$ cat src/rtl/fft_frame_sequencer_if.sv
// rtl/fft_frame_sequencer_if.sv - beat stream from the frame sequencer to the butterfly datapath
//
// Purpose: groups the registered beat handshake into one bundle.
// Signals:
//   out_data   LANES*DW  registered beat, lane 0 in LSBs
//   out_valid  1         out_data holds an unconsumed beat
//   out_ready  1         sink accepts the beat when out_valid & out_ready
//   out_sof    1         beat is beat 0 of the frame
//   out_eof    1         beat is the last beat of the frame
// Modports: master (sequencer side), slave (datapath side).

interface fft_frame_sequencer_if #(
    parameter int LANES = 8,
    parameter int DW    = 56
);
    logic [LANES*DW-1:0] out_data;
    logic                out_valid;
    logic                out_ready;
    logic                out_sof;
    logic                out_eof;

    modport master (
        output out_data,
        output out_valid,
        output out_sof,
        output out_eof,
        input  out_ready
    );

    modport slave (
        input  out_data,
        input  out_valid,
        input  out_sof,
        input  out_eof,
        output out_ready
    );
endinterface

$ cat src/rtl/fft_frame_sequencer.sv
// rtl/fft_frame_sequencer.sv - frame sequencer for the 256-point FFT input scrambler
//
// Purpose: steps the scrambler beat select through one frame, registers each
// mux beat into a valid/ready stage and signals buffer release / frame end.
// Ports:
//   clk, rst_n    clock, asynchronous active-low reset
//   start         frame request (level, sampled in IDLE)
//   frame_rdy     input buffer holds a full frame
//   abort         synchronous frame cancel
//   cycle         beat select to the scrambler mux
//   mux_data      scrambler mux output for the current cycle
//   beat          registered beat stream (master side)
//   busy          sequencer not idle
//   buf_release   one-cycle pulse, last beat read from the buffer
//   frame_done    one-cycle pulse, last beat consumed downstream
//   frame_count   completed (non-aborted) frames, wrapping

module fft_frame_sequencer #(
    parameter int LANES = 8,
    parameter int DW    = 56,
    parameter int BEATS = 32,
    parameter int CW    = 5
) (
    input  logic                clk,
    input  logic                rst_n,
    input  logic                start,
    input  logic                frame_rdy,
    input  logic                abort,
    output logic [CW-1:0]       cycle,
    input  logic [LANES*DW-1:0] mux_data,
    fft_frame_sequencer_if.master beat,
    output logic                busy,
    output logic                buf_release,
    output logic                frame_done,
    output logic [15:0]         frame_count
);
    localparam logic [1:0] S_IDLE  = 2'd0;
    localparam logic [1:0] S_RUN   = 2'd1;
    localparam logic [1:0] S_DRAIN = 2'd2;

    localparam logic [CW-1:0] LAST_BEAT = CW'(BEATS - 1);

    logic [1:0]          state_q,       state_d;
    logic [CW-1:0]       cycle_q,       cycle_d;
    logic [LANES*DW-1:0] data_q,        data_d;
    logic                valid_q,       valid_d;
    logic                sof_q,         sof_d;
    logic                eof_q,         eof_d;
    logic                release_q,     release_d;
    logic                done_q,        done_d;
    logic [15:0]         count_q,       count_d;

    logic load;
    logic consume;
    logic last_beat;

    // The output stage can take a new beat when empty or being drained this cycle.
    assign load      = !valid_q || beat.out_ready;
    assign consume   = valid_q && beat.out_ready;
    assign last_beat = (cycle_q == LAST_BEAT);

    always_comb begin
        state_d   = state_q;
        cycle_d   = cycle_q;
        data_d    = data_q;
        valid_d   = valid_q;
        sof_d     = sof_q;
        eof_d     = eof_q;
        release_d = 1'b0;
        done_d    = 1'b0;
        count_d   = count_q;

        if (abort) begin
            // Cancel drops the pending beat; out_data keeps its stale value
            // since it is qualified by out_valid.
            state_d = S_IDLE;
            cycle_d = '0;
            valid_d = 1'b0;
            sof_d   = 1'b0;
            eof_d   = 1'b0;
        end else begin
            case (state_q)
                S_IDLE: begin
                    cycle_d = '0;
                    if (consume) begin
                        valid_d = 1'b0;
                    end
                    if (start && frame_rdy) begin
                        state_d = S_RUN;
                    end
                end
                S_RUN: begin
                    if (load) begin
                        data_d  = mux_data;
                        valid_d = 1'b1;
                        sof_d   = (cycle_q == '0);
                        eof_d   = last_beat;
                        if (!last_beat) begin
                            cycle_d = cycle_q + CW'(1);
                        end else begin
                            // Buffer has been fully read once the last beat is captured.
                            cycle_d   = '0;
                            release_d = 1'b1;
                            state_d   = S_DRAIN;
                        end
                    end
                end
                S_DRAIN: begin
                    if (consume) begin
                        valid_d = 1'b0;
                        done_d  = 1'b1;
                        count_d = count_q + 16'd1;
                        state_d = S_IDLE;
                    end
                end
                default: begin
                    state_d = S_IDLE;
                    cycle_d = '0;
                    valid_d = 1'b0;
                    sof_d   = 1'b0;
                    eof_d   = 1'b0;
                end
            endcase
        end
    end

    always_ff @(posedge clk or negedge rst_n) begin
        if (!rst_n) begin
            state_q   <= S_IDLE;
            cycle_q   <= '0;
            data_q    <= '0;
            valid_q   <= 1'b0;
            sof_q     <= 1'b0;
            eof_q     <= 1'b0;
            release_q <= 1'b0;
            done_q    <= 1'b0;
            count_q   <= 16'd0;
        end else begin
            state_q   <= state_d;
            cycle_q   <= cycle_d;
            data_q    <= data_d;
            valid_q   <= valid_d;
            sof_q     <= sof_d;
            eof_q     <= eof_d;
            release_q <= release_d;
            done_q    <= done_d;
            count_q   <= count_d;
        end
    end

    assign cycle          = cycle_q;
    assign beat.out_data  = data_q;
    assign beat.out_valid = valid_q;
    assign beat.out_sof   = sof_q;
    assign beat.out_eof   = eof_q;
    assign busy           = (state_q != S_IDLE);
    assign buf_release    = release_q;
    assign frame_done     = done_q;
    assign frame_count    = count_q;
endmodule
$ cat src/flat_wrapper.sv
// flat-port wrapper written by rule: the top's interface ports become plain ports
module fft_frame_sequencer_flat 
#(
    parameter int LANES = 8,
    parameter int DW    = 56,
    parameter int BEATS = 32,
    parameter int CW    = 5
)
  (clk, rst_n, start, frame_rdy, abort, cycle, mux_data, busy, buf_release, frame_done, frame_count, beat_out_data, beat_out_valid, beat_out_sof, beat_out_eof, beat_out_ready);
  fft_frame_sequencer_if #(.LANES(LANES), .DW(DW)) beat_i ();
  input  logic clk;
  input  logic rst_n;
  input  logic start;
  input  logic frame_rdy;
  input  logic abort;
  output logic [CW-1:0] cycle;
  input  logic [LANES*DW-1:0] mux_data;
  output logic busy;
  output logic buf_release;
  output logic frame_done;
  output logic [15:0] frame_count;
  output wire logic [$bits(beat_i.out_data)-1:0] beat_out_data;
  output wire logic [$bits(beat_i.out_valid)-1:0] beat_out_valid;
  output wire logic [$bits(beat_i.out_sof)-1:0] beat_out_sof;
  output wire logic [$bits(beat_i.out_eof)-1:0] beat_out_eof;
  input wire logic [$bits(beat_i.out_ready)-1:0] beat_out_ready;
  assign beat_out_data = beat_i.out_data;
  assign beat_out_valid = beat_i.out_valid;
  assign beat_out_sof = beat_i.out_sof;
  assign beat_out_eof = beat_i.out_eof;
  assign beat_i.out_ready = beat_out_ready;
  fft_frame_sequencer #(.LANES(LANES), .DW(DW), .BEATS(BEATS), .CW(CW)) u_core (.clk(clk), .rst_n(rst_n), .start(start), .frame_rdy(frame_rdy), .abort(abort), .cycle(cycle), .mux_data(mux_data), .beat(beat_i), .busy(busy), .buf_release(buf_release), .frame_done(frame_done), .frame_count(frame_count));
endmodule
$ cat config.mk
export PLATFORM = asap7
export DESIGN_NAME = fft_frame_sequencer_flat
export DESIGN_NICKNAME = d
export VERILOG_FILES = /design/src/rtl/fft_frame_sequencer_if.sv /design/src/rtl/fft_frame_sequencer.sv /design/src/flat_wrapper.sv
export SDC_FILE = /design/constraint.sdc
export NUM_CORES = 1
export LEC_CHECK = 0
export BUFFER_PORTS_ARGS = -buffer_cell BUFx2_ASAP7_75t_R
export CAP_MARGIN = 10
export CORE_AREA = 1 1 30.7 30.9
export CORNER = TC
export CTS_BUF_LIST = BUFx4_ASAP7_75t_R
export CTS_CLUSTER_SIZE = 30
export DETAILED_ROUTE_END_ITERATION = 10
export DIE_AREA = 0 0 31.7 31.9
export PLACE_DENSITY = 0.63
export SYNTH_ARGS = -nofsm -noshare
export SYNTH_HDL_FRONTEND = slang
export SYNTH_SLANG_ARGS = --single-unit
$ cat constraint.sdc
# times in ps, capacitances in fF
create_clock -name clk -period 370 [get_ports clk]
set_clock_uncertainty 10 [all_clocks]
set_input_delay 55.5 -clock clk [delete_from_list [all_inputs] [get_ports clk]]
set_output_delay 55.5 -clock clk [all_outputs]
set_load 2 [all_outputs]
$ cat asap7_excerpts/config.mk
# From asap7/config.mk (excerpt)
# A value set with ?= is a default, which the design's own settings replace.
export DONT_USE_CELLS          = *x1p*_ASAP7* *xp*_ASAP7*
export DONT_USE_CELLS          += SDF* ICG*
export PLACE_DENSITY ?= 0.60
export MIN_ROUTING_LAYER       ?= M2
export MIN_CLK_ROUTING_LAYER   ?= M4
export MAX_ROUTING_LAYER       ?= M7
$ cat asap7_excerpts/tech.lef
# From asap7/lef/asap7_tech_1x_201209.lef (excerpt)
LAYER M1
  TYPE ROUTING ;
  DIRECTION VERTICAL ;
  PITCH 0.036 ;
  WIDTH 0.018 ;
END M1
LAYER M2
  TYPE ROUTING ;
  DIRECTION HORIZONTAL ;
  WIDTH 0.018 ;
  PITCH 0.045 0.036 ;
END M2
LAYER M3
  TYPE ROUTING ;
  DIRECTION VERTICAL ;
  PITCH 0.036 ;
  WIDTH 0.018 ;
END M3
LAYER M4
  TYPE ROUTING ;
  DIRECTION HORIZONTAL ;
  PITCH 0.048 ;
  WIDTH 0.024 ;
END M4
LAYER M5
  TYPE ROUTING ;
  DIRECTION VERTICAL ;
  PITCH 0.048 ;
  WIDTH 0.024 ;
END M5
LAYER M6
  TYPE ROUTING ;
  DIRECTION HORIZONTAL ;
  PITCH 0.064 ;
  WIDTH 0.032 ;
END M6
LAYER M7
  TYPE ROUTING ;
  DIRECTION VERTICAL ;
  PITCH 0.064 ;
  WIDTH 0.032 ;
  TYPE ROUTING ;
  DIRECTION VERTICAL ;
END M7
# From asap7/lef/asap7sc7p5t_28_R_1x_220121a.lef (excerpt)
SITE asap7sc7p5t
  CLASS CORE ;
  SIZE 0.054 BY 0.270 ;
END asap7sc7p5t
$ cat asap7_excerpts/setRC.tcl
# From asap7/setRC.tcl (excerpt)
# Resistance in kohm and capacitance in fF, per um of wire. Final timing uses extracted values instead.
set_layer_rc -layer M2 -resistance 4.62311E-02 -capacitance 1.84542E-01
set_layer_rc -layer M3 -resistance 3.63251E-02 -capacitance 1.53955E-01
set_layer_rc -layer M4 -resistance 2.03083E-02 -capacitance 1.89434E-01
set_layer_rc -layer M5 -resistance 1.93005E-02 -capacitance 1.71593E-01
set_layer_rc -layer M6 -resistance 1.18619E-02 -capacitance 1.76146E-01
set_layer_rc -layer M7 -resistance 1.25311E-02 -capacitance 1.47030E-01
set_wire_rc -signal -resistance 3.23151E-02 -capacitance 1.73323E-01
set_wire_rc -clock -resistance 5.13971E-02 -capacitance 1.44549E-01
$ cat asap7_excerpts/cells.lib
/* Excerpt of the cell library that the flow read, with its values unchanged. It holds, for a
   selection of cell families, the type with the most instances after synthesis of the first run. It
   also covers part of the worst setup path after synthesis of the first run. Delay tables are given
   for some arcs of that path. Where several tables fit an arc's edges, the slowest sets its delay;
   tables that set no delay on this path are left out. The other tables are samples, cut to their
   first index points. Units and nominal conditions, the same in each file, are given once. Other
   cells, attributes and tables are omitted. */
/* asap7/lib/NLDM/asap7sc7p5t_AO_RVT_TT_nldm_211120.lib.gz */
library (asap7sc7p5t_AO_RVT_TT_nldm_211120) {
  delay_model : table_lookup;
  capacitive_load_unit (1,ff);
  leakage_power_unit : "1pW";
  time_unit : "1ps";
  voltage_unit : "1V";
  nom_temperature : 25;
  nom_voltage : 0.7;
  operating_conditions (PVT_0P7V_25C) {
    process : 1;
    temperature : 25;
    voltage : 0.7;
  }
  cell (AO21x1_ASAP7_75t_R) {
    area : 0.08748;
    leakage_power () {
      value : 121.333;
    }
    pin (Y) {
      direction : output;
      function : "(A1 * A2) + (B)";
      max_capacitance : 46.08;
    }
    pin (A1) {
      direction : input;
      capacitance : 0.556025;
    }
    pin (A2) {
      direction : input;
      capacitance : 0.57002;
    }
    pin (B) {
      direction : input;
      capacitance : 0.570737;
    }
  }
}
/* asap7/lib/NLDM/asap7sc7p5t_INVBUF_RVT_TT_nldm_220122.lib.gz */
library (asap7sc7p5t_INVBUF_RVT_TT_nldm_211120) {
  cell (INVx1_ASAP7_75t_R) {
    area : 0.04374;
    leakage_power () {
      value : 51.1588;
    }
    pin (Y) {
      direction : output;
      function : "!A";
      max_capacitance : 46.08;
    }
    pin (A) {
      direction : input;
      capacitance : 0.619928;
    }
  }
}
/* asap7/lib/NLDM/asap7sc7p5t_SEQ_RVT_TT_nldm_220123.lib */
library (asap7sc7p5t_SEQ_RVT_TT_nldm_220123) {
  power_lut_template (passive_power_template_7x1) {
    variable_1 : input_transition_time;
  }
  cell (DFFASRHQNx1_ASAP7_75t_R) {
    area : 0.37908;
    leakage_power () {
      value : 288.555;
    }
    pin (QN) {
      direction : output;
      function : "IQN";
      max_capacitance : 46.08;
    }
    pin (CLK) {
      direction : input;
      capacitance : 0.462899;
      internal_power () {
        when : "(!D * !RESETN * !SETN * !QN)";
        rise_power (passive_power_template_7x1) {
          index_1 ("5, 10");
          values ( \
            "0.267014, 0.264108" \
          );
        }
      }
    }
    pin (D) {
      direction : input;
      capacitance : 0.561679;
    }
    pin (RESETN) {
      direction : input;
      capacitance : 0.73979;
    }
    pin (SETN) {
      direction : input;
      capacitance : 1.07945;
    }
    ff (IQN,IQNN) {
      clear : "!SETN";
      clocked_on : "CLK";
      next_state : "!D";
      preset : "!RESETN";
    }
  }
}
/* asap7/lib/NLDM/asap7sc7p5t_SIMPLE_RVT_TT_nldm_211120.lib.gz */
library (asap7sc7p5t_SIMPLE_RVT_TT_nldm_211120) {
  lu_table_template (delay_template_7x7_x1) {
    variable_1 : input_net_transition;
    variable_2 : total_output_net_capacitance;
  }
  power_lut_template (power_template_7x7_x1) {
    variable_1 : input_transition_time;
    variable_2 : total_output_net_capacitance;
  }
  cell (AND2x2_ASAP7_75t_R) {
    area : 0.08748;
    leakage_power () {
      value : 149.786;
    }
    pin (Y) {
      direction : output;
      function : "(A * B)";
      max_capacitance : 92.16;
      internal_power () {
        related_pin : "B";
        rise_power (power_template_7x7_x1) {
          index_1 ("5, 10, 20");
          index_2 ("1.44, 2.88");
          values ( \
            "0.175097, 0.183024", \
            "0.171715, 0.179555", \
            "0.165623, 0.170173" \
          );
        }
      }
    }
    pin (A) {
      direction : input;
      capacitance : 0.483326;
    }
    pin (B) {
      direction : input;
      capacitance : 0.526322;
    }
  }
  cell (OR4x1_ASAP7_75t_R) {
    area : 0.10206;
    pin (Y) {
      direction : output;
      function : "(A) + (B) + (C) + (D)";
      max_capacitance : 46.08;
      timing () {
        related_pin : "B";
        timing_sense : positive_unate;
        timing_type : combinational;
        cell_fall (delay_template_7x7_x1) {
          index_1 ("5, 10, 20, 40, 80, 160, 320");
          index_2 ("0.72, 1.44, 2.88, 5.76, 11.52, 23.04, 46.08");
          values ( \
            "34.338, 38.4063, 45.0185, 56.0514, 75.7499, 113.464, 188.187", \
            "35.3552, 39.434, 46.0291, 57.0658, 76.7878, 114.492, 189.221", \
            "37.5363, 41.6042, 48.1986, 59.2439, 78.9521, 116.69, 191.4", \
            "42.1769, 46.2311, 52.866, 63.899, 83.5631, 121.275, 196.013", \
            "49.3899, 53.6617, 60.4896, 71.8317, 91.7006, 129.451, 204.191", \
            "60.6361, 65.0833, 72.185, 83.6649, 103.801, 142.077, 216.887", \
            "78.3083, 83.2131, 90.7215, 102.581, 122.955, 161.18, 236.412" \
          );
        }
      }
    }
    pin (A) {
      direction : input;
      capacitance : 0.596175;
    }
    pin (B) {
      direction : input;
      capacitance : 0.551855;
    }
    pin (C) {
      direction : input;
      capacitance : 0.547777;
    }
    pin (D) {
      direction : input;
      capacitance : 0.567232;
    }
  }
  cell (XNOR2x1_ASAP7_75t_R) {
    area : 0.17496;
    pin (Y) {
      direction : output;
      function : "(A * B) + (!A * !B)";
      max_capacitance : 46.08;
      timing () {
        related_pin : "B";
        timing_sense : negative_unate;
        timing_type : combinational;
        when : "!A";
        cell_rise (delay_template_7x7_x1) {
          index_1 ("5, 10, 20, 40, 80, 160, 320");
          index_2 ("0.72, 1.44, 2.88, 5.76, 11.52, 23.04, 46.08");
          values ( \
            "10.1242, 13.0372, 18.7106, 29.9087, 52.2029, 96.7051, 185.629", \
            "11.5028, 14.4283, 20.1253, 31.3396, 53.6465, 98.1679, 187.09", \
            "13.9732, 17.0987, 22.7931, 34.0636, 56.2864, 100.843, 189.782", \
            "17.5456, 21.2578, 27.8276, 39.3566, 61.7714, 106.308, 195.071", \
            "22.6463, 27.2954, 35.4204, 49.0913, 72.5696, 117.026, 205.935", \
            "29.7782, 35.7739, 46.3517, 62.8965, 91.4017, 138.868, 228.032", \
            "40.2889, 48.3615, 61.8133, 83.3648, 118.986, 176.064, 270.828" \
          );
        }
      }
    }
    pin (A) {
      direction : input;
      capacitance : 1.51956;
    }
    pin (B) {
      direction : input;
      capacitance : 1.51635;
    }
  }
}
== After elaboration in Yosys (flattened, before gate mapping) ==
Index checks and enable logic that the tools add are counted.
Word-level totals
  register bits after elaboration: 476
  word-level logic and storage cells: 63
  output and inout bits: 475
  input bits: 454
Operators by class
  bitwise gates (word level): 1
  reductions and logical operators: 14
  multiplexer cells: 27
  add/sub/neg operators: 2
  eq/ne operators: 10
Operators with widths (count)
  $add A16 B1 Y16 const B: 1
  $mux W5: 3
  $mux W1: 14
  $ne A3 B2 Y1 const B: 4
  $mux W2: 5
  $pmux W5 S2: 1
  $pmux W1 S2: 3
  $pmux W2 S3: 1
  $reduce_and A2 Y1: 3
  $reduce_and A3 Y1: 2
  $add A5 B1 Y5 const B: 1
  $eq A5 B5 Y1 const B: 1
  $logic_not A5 Y1: 1
  $reduce_and A4 Y1: 1
  $ne A3 B1 Y1 const B: 1
  $eq A2 B1 Y1 const B: 1
  $eq A2 B2 Y1 const B: 1
  $logic_and A1 B1 Y1: 2
  $logic_not A2 Y1: 1
  $ne A2 B1 Y1 const B: 1
  $ne A2 B2 Y1 const B: 1
  $reduce_bool A2 Y1: 1
  $reduce_or A2 Y1: 1
  $logic_not A1 Y1: 1
  other kinds (2): 2

== Logic depth before layout (Yosys ltp) ==
Gate-level depths: netlist of the first run.
  depth after elaboration: 5
  gate-level depth with buffers: 8
  mapped depth without buffers: 4

== Least setup slack after synthesis of the first run ==
No wires, ideal clock.
  path type: register -> register
  start point: reg u_core.count_q[1] (netlist: u_core.frame_count[1])
  end point: reg u_core.count_q[14] (netlist: u_core.frame_count[14])
  data required time: 333.5 ps
  library setup time: 26.5 ps
  arrival time: 240.0 ps
  cell stages (with the launch flop): 5
  period minus slack after synthesis: 276.5 ps
  buffers on the path: 0
  slack: 93.5 ps
  cells stage by stage: DFFASRHQNx1 > OR4x1 > OR5x1 > OR4x1 > XNOR2x1
Between the ends
  longest elaborated chain between the ends: 1
RTL lines
  start, declared: RTL line fft_frame_sequencer.sv:51  | logic [15:0] count_q, count_d;
  start signal, assigned: RTL line fft_frame_sequencer.sv:147  | count_q <= count_d;
  $add A16 B1 Y16: RTL line fft_frame_sequencer.sv:112  | count_d = count_q + 16'd1;
No other way between the ends.
A chain may end at the register's enable or synchronous reset.

== Worst setup path in the final report of the first run ==
  start point: reg u_core.valid_q (netlist: u_core.beat.out_valid)
  end point: reg u_core.data_q[114] (netlist: u_core.beat.out_data[114])
Between the ends
  longest elaborated chain between the ends: 3
RTL lines
  start, declared: RTL line fft_frame_sequencer.sv:46  | logic valid_q, valid_d;
  start signal, assigned: RTL line fft_frame_sequencer.sv:142  | valid_q <= valid_d;
  $logic_not A1 Y1: RTL line fft_frame_sequencer.sv:58  | assign load = !valid_q || beat.out_ready;
  $logic_or A1 B1 Y1: RTL line fft_frame_sequencer.sv:58
  $reduce_and A3 Y1 (no source line)
  end signal, assigned: RTL line fft_frame_sequencer.sv:141  | data_q <= data_d;
  end, declared: RTL line fft_frame_sequencer.sv:45  | logic [LANES*DW-1:0] data_q, data_d;
No other way between the ends.

== The excerpt's cells in the synthesized netlist of the first run ==
Instances and area
  INVx1: count 480, total area 20.995 um^2
  DFFASRHQNx1: count 476, total area 180.442 um^2
  AND2x2: count 453, total area 39.628 um^2
  AO21x1: count 408, total area 35.692 um^2
  OR4x1: count 11, total area 1.123 um^2
  XNOR2x1: count 7, total area 1.225 um^2
  other types (27): count 215, total area 21.214 um^2
  total: count 2050, total area 300.319 um^2

== Worst setup path after synthesis of the first run, arc by arc ==
No wires, ideal clock.
Launch
  path type: register -> register
  clock arrival at the launching flip-flop: 0.0 ps
Arc by arc
  DFFASRHQNx1: arc CLK->QN, edge in and out rise->fall, input transition 0.0 ps, fanout 5, load capacitance 3.53 fF, cell delay 68.5 ps
  OR4x1: arc B->Y, edge in and out fall->fall, input transition 42.3 ps, fanout 5, load capacitance 2.70 fF, cell delay 52.5 ps
  OR5x1: arc E->Y, edge in and out fall->fall, input transition 27.8 ps, fanout 4, load capacitance 2.63 fF, cell delay 60.2 ps
  OR4x1: arc D->Y, edge in and out fall->fall, input transition 29.9 ps, fanout 1, load capacitance 1.52 fF, cell delay 45.7 ps
  XNOR2x1: arc B->Y, edge in and out fall->rise, input transition 19.7 ps, fanout 1, load capacitance 0.56 fF, cell delay 13.2 ps
End of the path
  arrival time: 240.0 ps
  data required time: 333.5 ps
  slack: 93.5 ps

==> results.yml, run 1 <==
yosys:
  synth_area_leader_cell: "DFFASRHQNx1"
  synth_top_area_share_pct: 60.1
  yosysUniqueCellTypes: 33
  async_reset_ff_share_pct: 100
  yosysWarnings: 1
  synth_area_leaders: "DFFASRHQNx1 (60%), AND2x2 (13%), AO21x1 (12%)"
  syn_area_per_cell_sq_um: 0.146
  synth_seq_cells: 476
  synth_ff_type: "DFFASRHQNx1"
  postSynthCellCount: 2050
  netlist_area_sq_um: 300
  seq_area_frac_synth_pct: 60.1
place:
  dp_hpwl_um: 7230
  portBuffers: 928
  globalplace.congestion: 0.603
  dp_slack_ps: 37.7
clocking:
  cts_root_buf: "BUFx4"
  clockBufferDepth: 3
  tritoncts: "done"
  cts_resized: 0
  htree_levels: 3
  clk_latency_ps: 110
  clock-sinks: 476
  cts_buffers: 87
  cts.clk_slew.worst_paths_ps: 17
  hold_buffers: 766
  cts_setup_buffers: 0
pwr:
  ir_drop_mv: 3.76
  power.density_nw_per_um2: 9620
  p_leak_nw: 406
routing:
  drcViolationCount: 0
  first_pass_iters: 4
  vias: 30500
  ant_nets: 0
  via_per_inst: 5.92
  drt_iter0_markers: 700
  totalWireLength_um: 10800
  wl_per_cell_um: 2.09
job:
  drv_cap: 0
floorplanning:
  die_y_um: 31.9
  core-area_sq_um: 880
  dieArea_sq_um: 1010
  die_w_um: 31.7
  start_util_pct: 34.1
  top_level_ports: 929
  rows: 110
global_routing:
  grt_max_degree: 78
  grt_usage_pct: 11.5
  grt_pass1_wl_um: 14500
  grt_pass1_vias: 25300
  overflow: 0
finish:
  regArea_sq_um: 180
  areaGrowthSynthToFinish_pct: 67.9
  diodes: 0
  drive_gt1_share_pct: 61.1
  n_fill_cell: 3971
  fin_nets: 5275
  multiInputGateArea_sq_um: 88.9
  fin_util_pct: 57.3
setup_path:
  startpoint_type: "register"
  reg2reg_slack_ps: 23
  arrival_ps: 426
  reg2reg_depth: 7
  timing.rr.start: "u_core.beat.out_valid"
  endpoint_kind: "register"
  cp_max_fo: 43
  regToRegEndpoint: "u_core.beat.out_data[114]"
  worstSetupPathType: "register to register"
  cp.required_ps: 449
hold_path:
  hold_path_end: "u_core.state_q[0]"
  whs_path_depth: 5
  holdCritStartpoint: "frame_rdy"
  hp-class: "input port to register"
timing:
  slew_violations: 0
  finalCriticalPeriod_ps: 347
  fin_ws_ps: 23.4
  setup_violations: 0
  grt_setup_unrepaired: "no"
  fin_setup_tns_ps: 0
  timing.fmax_ghz: 2.89
  slew_headroom_pct: 35.9
  worstMarginPinSlew_ps: 205
  finalCritPeriodShare_pct: 93.7
  hold_viol_final: 0
outcome:
  status: "finished, final reports clean"
[flip-flops by register name, summed over array words and instances, names as in the netlist]
name,cells
u_core.beat.out_data,448
u_core.beat.out_eof,1
u_core.beat.out_sof,1
u_core.beat.out_valid,1
u_core.buf_release,1
u_core.cycle,5
u_core.frame_count,16
u_core.frame_done,1
u_core.state_q,2
[how the worst max path moves through the flow]
| stage | slack [ps] | from | to | depth (start not counted) |
|---|---|---|---|---|
| 2_1_floorplan | 93 | u_core.frame_count[1] | u_core.frame_count[14] | 4 |
| 3_3_place_gp | 43 | abort | u_core.beat.out_data[125] | 7 |
| 3_5_place_dp | 38 | abort | u_core.beat.out_data[15] | 7 |
| 4_1_cts | 32 | u_core.beat.out_valid | u_core.beat.out_data[15] | 7 |
| 5_1_grt | 14 | u_core.beat.out_valid | u_core.beat.out_data[30] | 7 |
| 6_report | 23 | u_core.beat.out_valid | u_core.beat.out_data[114] | 7 |
[logic make-up after synthesis]
| family | after synthesis | share of synthesized area (%) |
|---|---|---|
| xor gates and xnor gates | 13 | 0.728 |
| buffers and inverters | 588 | 10.3 |
| other | 1 | 0.0146 |
| AOI/OAI and AO/OA | 467 | 14.0 |
| DFF | 476 | 60.1 |
| and+or+nand+nor | 505 | 14.8 |
[cells in the mapped netlist, types with 3 or more instances]
cell type,n
AND3x1,3
XNOR2x2,6
AO21x1,408
OR2x2,7
NOR2x1,3
BUFx4f,6
AND2x2,453
AND4x1,4
INVx1,480
BUFx2,33
OAI21x1,3
OR4x1,11
DFFASRHQNx1,476
OA21x2,3
OR3x1,14
NAND2x1,5
BUFx6f,12
BUFx3,53
OA211x2,3
AO21x2,41
OR5x1,3
XNOR2x1,7
[stage by stage]
stage          total power, mW  cell area, sq um  std cells  hold WS (ps)
6_report                  4.85               504       5158          10.7
5_1_grt                   5.00               504       5158        -0.376
4_1_cts                   4.73               462       4582         -37.9
3_3_place_gp              3.42               392       3666          55.8
3_5_place_dp              3.42               392       3666          56.2
2_1_floorplan             2.75               321       2525          24.3
[final cells by class]
| cell class | count | share of cell area (%) |
|---|---|---|
| sequential | 476 | 35.8 |
| timing repair buffer | 2312 | 33.8 |
| multi-input combinational | 985 | 17.6 |
| inverter | 483 | 4.20 |
| tie | 476 | 4.13 |
| clock buffer | 128 | 2.59 |
| tap | 276 | 1.60 |
| clock inverter | 22 | 0.283 |
[cell usage in the layout (no fill, tap or decap), types with 3 or more instances in the layout]
cell,n
AND2x2,453
AND3x1,3
AND4x1,4
AO21x1,408
AO21x2,41
BUFx2,2269
BUFx3,24
BUFx4,128
BUFx6f,18
DFFASRHQNx1,476
INVx1,480
INVx2,18
INVx4,5
NAND2x1,5
NOR2x1,3
OA211x2,3
OA21x2,3
OAI21x1,3
OR2x2,7
OR3x1,14
OR4x1,11
OR5x1,3
TIEHIx1,476
XNOR2x1,7
XNOR2x2,6
[per-layer routing]
metal / track usage, % / routed length, um
M3: 21.6 / 4980
M2: 23.6 / 3240
M5: 4.20 / 603
M4: 7.97 / 1960
M6: 0.0860 / 8
M7: 0 / 0
[critical path, cell delays in order, from the launching register on]
cell	delay, ps
DFFASRHQNx1	72
OR2x2	33
AND4x1	42
BUFx6f	26
BUFx3	50
AND2x2	37
BUFx2	19
AO21x1	18
[where the power goes]
part           switching, mW  leakage, nW  internal, mW  total [mW]
clock network          0.590         16.7         0.627        1.22
logic                  0.927          310         0.846        1.77
registers              0.110         79.7          1.75        1.86
total                   1.63          406          3.22        4.85
Power figures use the tool's default switching activity.
==> run 2: changes to the inputs <==
Settings changed: CORE_AREA 1 1 30.7 30.9 to default, CORE_ASPECT_RATIO from default to 1.2, CORE_UTILIZATION from default to 25, DIE_AREA 0 0 31.7 31.9 to default, PLACE_DENSITY 0.63 to 0.51.
==> results.yml, run 2 (synthesis results as in run 1) <==
outcome:
  status: "finished, final reports clean"
pwr:
  switching_share_pct: 33.2
  ir_drop_mv: 4.15
  comb_power_share_pct: 37.1
  intPower_mw: 3.28
  power.density_nw_per_um2: 9490
  seq_power_share_pct: 37.8
  switching_power_mw: 1.63
  clock_power_share_pct: 25.1
  p_leak_nw: 421
  power_mw: 4.92
setup_path:
  startpoint_type: "register"
  crit_family: "buffers and inverters"
  worstSetupPathType: "register to register"
  max_stage_delay_ps: 73
  crit_slowest_cell: "DFFASRHQNx1"
  cp.required_ps: 455
  reg2reg_slack_ps: 12
  worst-path-buf-inv: 4
  arrival_ps: 443
  endpoint_kind: "register"
  crit_chain: "INVx4 > AND4x1 > BUFx8 > BUFx4 > AND2x2 > BUFx2 > AO21x1"
  cp_max_fo: 43
timing:
  slew_violations: 0
  fin_setup_tns_ps: 0
  worstMarginPinSlew_ps: 243
  finalCritPeriodShare_pct: 96.7
  finalCriticalPeriod_ps: 358
  setup_violations: 0
  grt_setup_unrepaired: "no"
  hold_viol_final: 0
  timing.fmax_ghz: 2.79
  slew_headroom_pct: 23.9
finish:
  final_area_sq_um: 518
  fin_util_pct: 43.4
  mostFrequentLayoutCell: "BUFx2"
  layout_common_cells: "BUFx2 (2396), INVx1 (480), DFFASRHQNx1 (476), TIEHIx1 (476), AND2x2 (453)"
  diodes: 0
  areaGrowthSynthToFinish_pct: 72.5
  largest_reg_flops: 448
  fin_nets: 5418
  drive_gt1_share_pct: 62.2
routing:
  ant_nets: 0
  drt-m2-wl_um: 4050
  via_per_inst: 5.73
  first_pass_iters: 4
  vias: 30800
  drcViolationCount: 0
  totalWireLength_um: 11400
  dr_wl_m4_um: 2120
  routed-wl-m3_um: 4760
  wl_per_cell_um: 2.11
  drt_iter0_markers: 450
job:
  drv_cap: 0
place:
  dpl_cell_area_sq_um: 395
  globalplace.congestion: 0.620
  portBuffers: 928
  dp_hpwl_um: 8000
global_routing:
  grt_usage_pct: 9.47
  grt_pass1_vias: 25000
  overflow: 0
  grt_max_degree: 65
  grt_pass1_wl_um: 15600
floorplanning:
  dieArea_sq_um: 1340
  die_y_um: 40.0
  core-area_sq_um: 1190
  die_w_um: 33.6
  top_level_ports: 929
  rows: 140
  start_util_pct: 25.2
clocking:
  cts.clk_slew.worst_paths_ps: 18
  tritoncts: "done"
  clock-sinks: 476
  cts_root_buf: "BUFx4"
  htree_levels: 3
  cts_buffers: 88
  clk_latency_ps: 115
  clockBufferDepth: 3
hold_path:
  hp-class: "input port to register"
-- run 2: worst paths after layout --
check | startpoint | to | depth (start not counted)
worst max-delay path | u_core.state_q[0] | u_core.beat.out_data[121] | 7
worst max register to register | u_core.state_q[0] | u_core.beat.out_data[121] | 7
min in group asynchronous | rst_n | u_core.beat.out_data[119] | 5
worst min register to register | u_core.frame_count[15] | u_core.frame_count[15] | 2
max in group asynchronous | rst_n | u_core.beat.out_data[200] | 5
worst min-delay path | mux_data[72] | u_core.beat.out_data[72] | 6
-- run 2: power by group through the flow --
stage / clock network (mW) / logic (mW) / registers (mW)
detailed placement: 0 / 1.55 / 1.89
global placement: 0 / 1.55 / 1.88
floorplan: 0 / 0.876 / 1.88
CTS: 1.25 / 1.71 / 1.86
finish: 1.23 / 1.83 / 1.86
global route: 1.31 / 1.91 / 1.87
-- run 2: what timing repair did --
action                                 CTS  global route
hold buffers                           781           689
endpoints found under the hold margin  703           280
setup endpoints to repair                0            78
setup buffers                            0             5
-- run 2: cell type report --
type                            instances  area, sq um
Timing Repair Buffer                 2454          182
Clock buffer                          132         13.5
Tie cell                              476         20.8
Clock inverter                         20         1.24
Multi-Input combinational cell        985         88.9
Inverter                              483         21.2
Tap cell                              351         10.2
Fill cell                            5957          676
Sequential cell                       476          180
-- run 2: worst min-delay path: stages --
cell and delay, ps:
BUFx2 15, BUFx2 17, BUFx2 17, AND2x2 18, BUFx2 17, AO21x1 17
-- run 2: metal layers --
metal / global-route usage (%) / vias up / part of all wire [%]
M6: 0 / 0 / 0
M3: 15.7 / 2459 / 42
M2: 20.6 / 16400 / 36
M7: 0 / - / 0
M5: 3.21 / 8 / 3.8
M4: 8.02 / 391 / 19
M1: - / 11500 / -
-- run 2: metrics by stage --
stage / std cells / hold WS (ps) / worst slack [ps]
global route: 5377 / -0.282 / 1.14
finish: 5377 / 14.5 / 12.1
detailed placement: 3749 / 56.3 / 32.2
floorplan: 2525 / 24.3 / 93.5
global placement: 3749 / 56.4 / 37.2
CTS: 4682 / -48.1 / 5.48
==> run 3: changes to the inputs <==
Settings changed: ABC_AREA from default to 1, CTS_CLUSTER_SIZE 30 to 20, PLACE_DENSITY 0.51 to 0.5.
Clock period 370 ps to 350 ps, I/O delays scaled along.
==> results.yml, run 3 <==
outcome:
  status: "finished, violations left"
  violations: "negative hold slack"
finish:
  fin_nets: 5685
  diodes: 0
  mostFrequentLayoutCell: "BUFx2"
  final_area_sq_um: 545
  areaGrowthSynthToFinish_pct: 73.3
  layout_common_cells: "BUFx2 (2653), INVx1 (482), DFFASRHQNx1 (476), TIEHIx1 (476), NOR2x1 (466)"
  largest_reg_flops: 448
  drive_gt1_share_pct: 62.1
setup_path:
  endpoint_kind: "register"
  cp.required_ps: 429
  startpoint_type: "register"
  max_stage_delay_ps: 70
  arrival_ps: 427
  worstSetupPathType: "register to register"
  crit_chain: "INVx3 > AND3x4 > INVx2 > NOR2x2 > BUFx10 > INVx1 > OAI22x1"
  reg2reg_depth: 7
  crit_slowest_cell: "DFFASRHQNx1"
  cp_max_fo: 89
yosys:
  synth_ff_type: "DFFASRHQNx1"
  synth_top_area_share_pct: 57.4
  postSynthCellCount: 2060
  yosysWarnings: 1
  synth_area_leaders: "DFFASRHQNx1 (57%), NOR2x1 (13%), AO21x2 (13%)"
  yosysMostFrequentCell: "INVx1"
  synth_seq_cells: 476
  seq_area_frac_synth_pct: 57.4
  netlist_area_sq_um: 314
  syn_area_per_cell_sq_um: 0.153
  synth_area_leader_cell: "DFFASRHQNx1"
  yosysUniqueCellTypes: 25
  async_reset_ff_share_pct: 100
  yosys-top-cells-count: "INVx1 (482), DFFASRHQNx1 (476), NOR2x1 (473)"
timing:
  worstMarginPinSlew_ps: 237
  slew_violations: 0
  setup_violations: 0
  finalCriticalPeriod_ps: 348
  finalCritPeriodShare_pct: 99.4
  timing.fmax_ghz: 2.87
  grt_setup_unrepaired: "yes"
  slew_headroom_pct: 25.9
  fin_ws_ps: 2.08
  hold_viol_final: 90
  hold_slack_ps: -15.8
place:
  portBuffers: 928
  globalplace.congestion: 0.622
  dp_hpwl_um: 8060
  dpl_cell_area_sq_um: 403
  dp_slack_ps: 12.4
clocking:
  cts_buffers: 89
  tritoncts: "done"
  cts.clk_slew.worst_paths_ps: 19
  cts_root_buf: "BUFx4"
  clock-sinks: 476
  clockBufferDepth: 3
  htree_levels: 3
  clk_latency_ps: 115
global_routing:
  grt_usage_pct: 8.87
  grt_pass1_vias: 24700
  grt_pass1_wl_um: 15200
  grt_max_degree: 93
  overflow: 0
floorplanning:
  start_util_pct: 25.2
  die_y_um: 40.8
  dieArea_sq_um: 1400
  die_w_um: 34.4
  core-area_sq_um: 1250
  top_level_ports: 929
  rows: 143
hold_path:
  hp-class: "input port to register"
  whs_path_depth: 4
routing:
  drcViolationCount: 0
  drt-m2-wl_um: 4270
  ant_nets: 0
  first_pass_iters: 4
  dr_wl_m4_um: 2240
  totalWireLength_um: 11800
  vias: 32000
  routed-wl-m3_um: 4890
  via_per_inst: 5.66
  wl_per_cell_um: 2.09
  drt_iter0_markers: 656
pwr:
  ir_drop_mv: 10.3
  p_leak_nw: 388
  power.density_nw_per_um2: 16500
job:
  drv_cap: 0
## run 3: worst max-delay path: cells and delay by family (launching register included)
family	cells	cell delay, ps
AOI/OAI and AO/OA	1	24
DFF	1	70
buffers and inverters	4	110
and+or+nand+nor	2	54
## run 3: path summary, 6_finish.rpt
kind	slack [ps]	from	end
max in group asynchronous	151	rst_n	u_core.beat.out_data[305]
setup / recovery	2	u_core.state_q[0]	u_core.beat.out_eof
min in group asynchronous	21	rst_n	u_core.beat.out_data[323]
hold reg to reg	47	u_core.beat.out_sof	u_core.beat.out_sof
setup reg to reg	2	u_core.state_q[0]	u_core.beat.out_eof
hold / removal	-16	mux_data[312]	u_core.beat.out_data[312]
## run 3: per-layer routing
layer / up-vias / track usage (%)
M1: 12000 / -
M5: 6 / 2.55
M4: 384 / 7.52
M6: 0 / 0
M7: - / 0
M2: 16800 / 20.3
M3: 2746 / 14.1
## run 3: power breakdown
| part | internal (mW) | leakage [nW] | switching [mW] | total [mW] |
|---|---|---|---|---|
| clock | 0.669 | 16.9 | 0.637 | 1.31 |
| sequential | 2.64 | 81.2 | 0.597 | 3.24 |
| combinational | 2.35 | 290 | 2.12 | 4.47 |
## run 3: what timing repair did
| item | CTS | global route |
|---|---|---|
| setup buffers | 0 | 5 |
| hold buffers | 784 | 942 |
| gates resized for setup | 0 | 9 |
| endpoints found under the hold margin | 675 | 461 |
| endpoints found under the setup margin | 0 | 97 |
## run 3: cell type report
class,instances,area (sq um)
fill,6171,702
sequential,476,180
inverter,485,21.3
clock inverter,21,1.44
multi-input combinational,998,95.8
clock buffer,129,13.2
timing repair buffer,2705,201
tie,476,20.8
tap,358,10.4
## run 3: cells by family (layout without fill, tap and decap cells)
| logic type | count (synthesis) | count (layout) | synth area share [%] |
|---|---|---|---|
| buf+inv | 585 | 3340 | 12.2 |
| other cells | 1 | 476 | 0.0139 |
| xor+xnor | 10 | 10 | 0.510 |
| compound gates | 467 | 467 | 15.0 |
| simple gates | 521 | 521 | 14.8 |
| flops | 476 | 476 | 57.4 |
## run 3: per-stage QoR
stage,TNS (ps),std cells,util [%],hold slack [ps],power [mW]
after floorplan,0,2535,-,21.3,5.96
after global placement,0,3766,32.3,46.9,7.14
after detailed placement,0,3766,32.3,47.2,7.15
after CTS,0,4700,38.1,-62.6,8.77
after global routing,-127,5648,43.7,-32.8,9.35
final,0,5648,43.7,-15.8,9.01
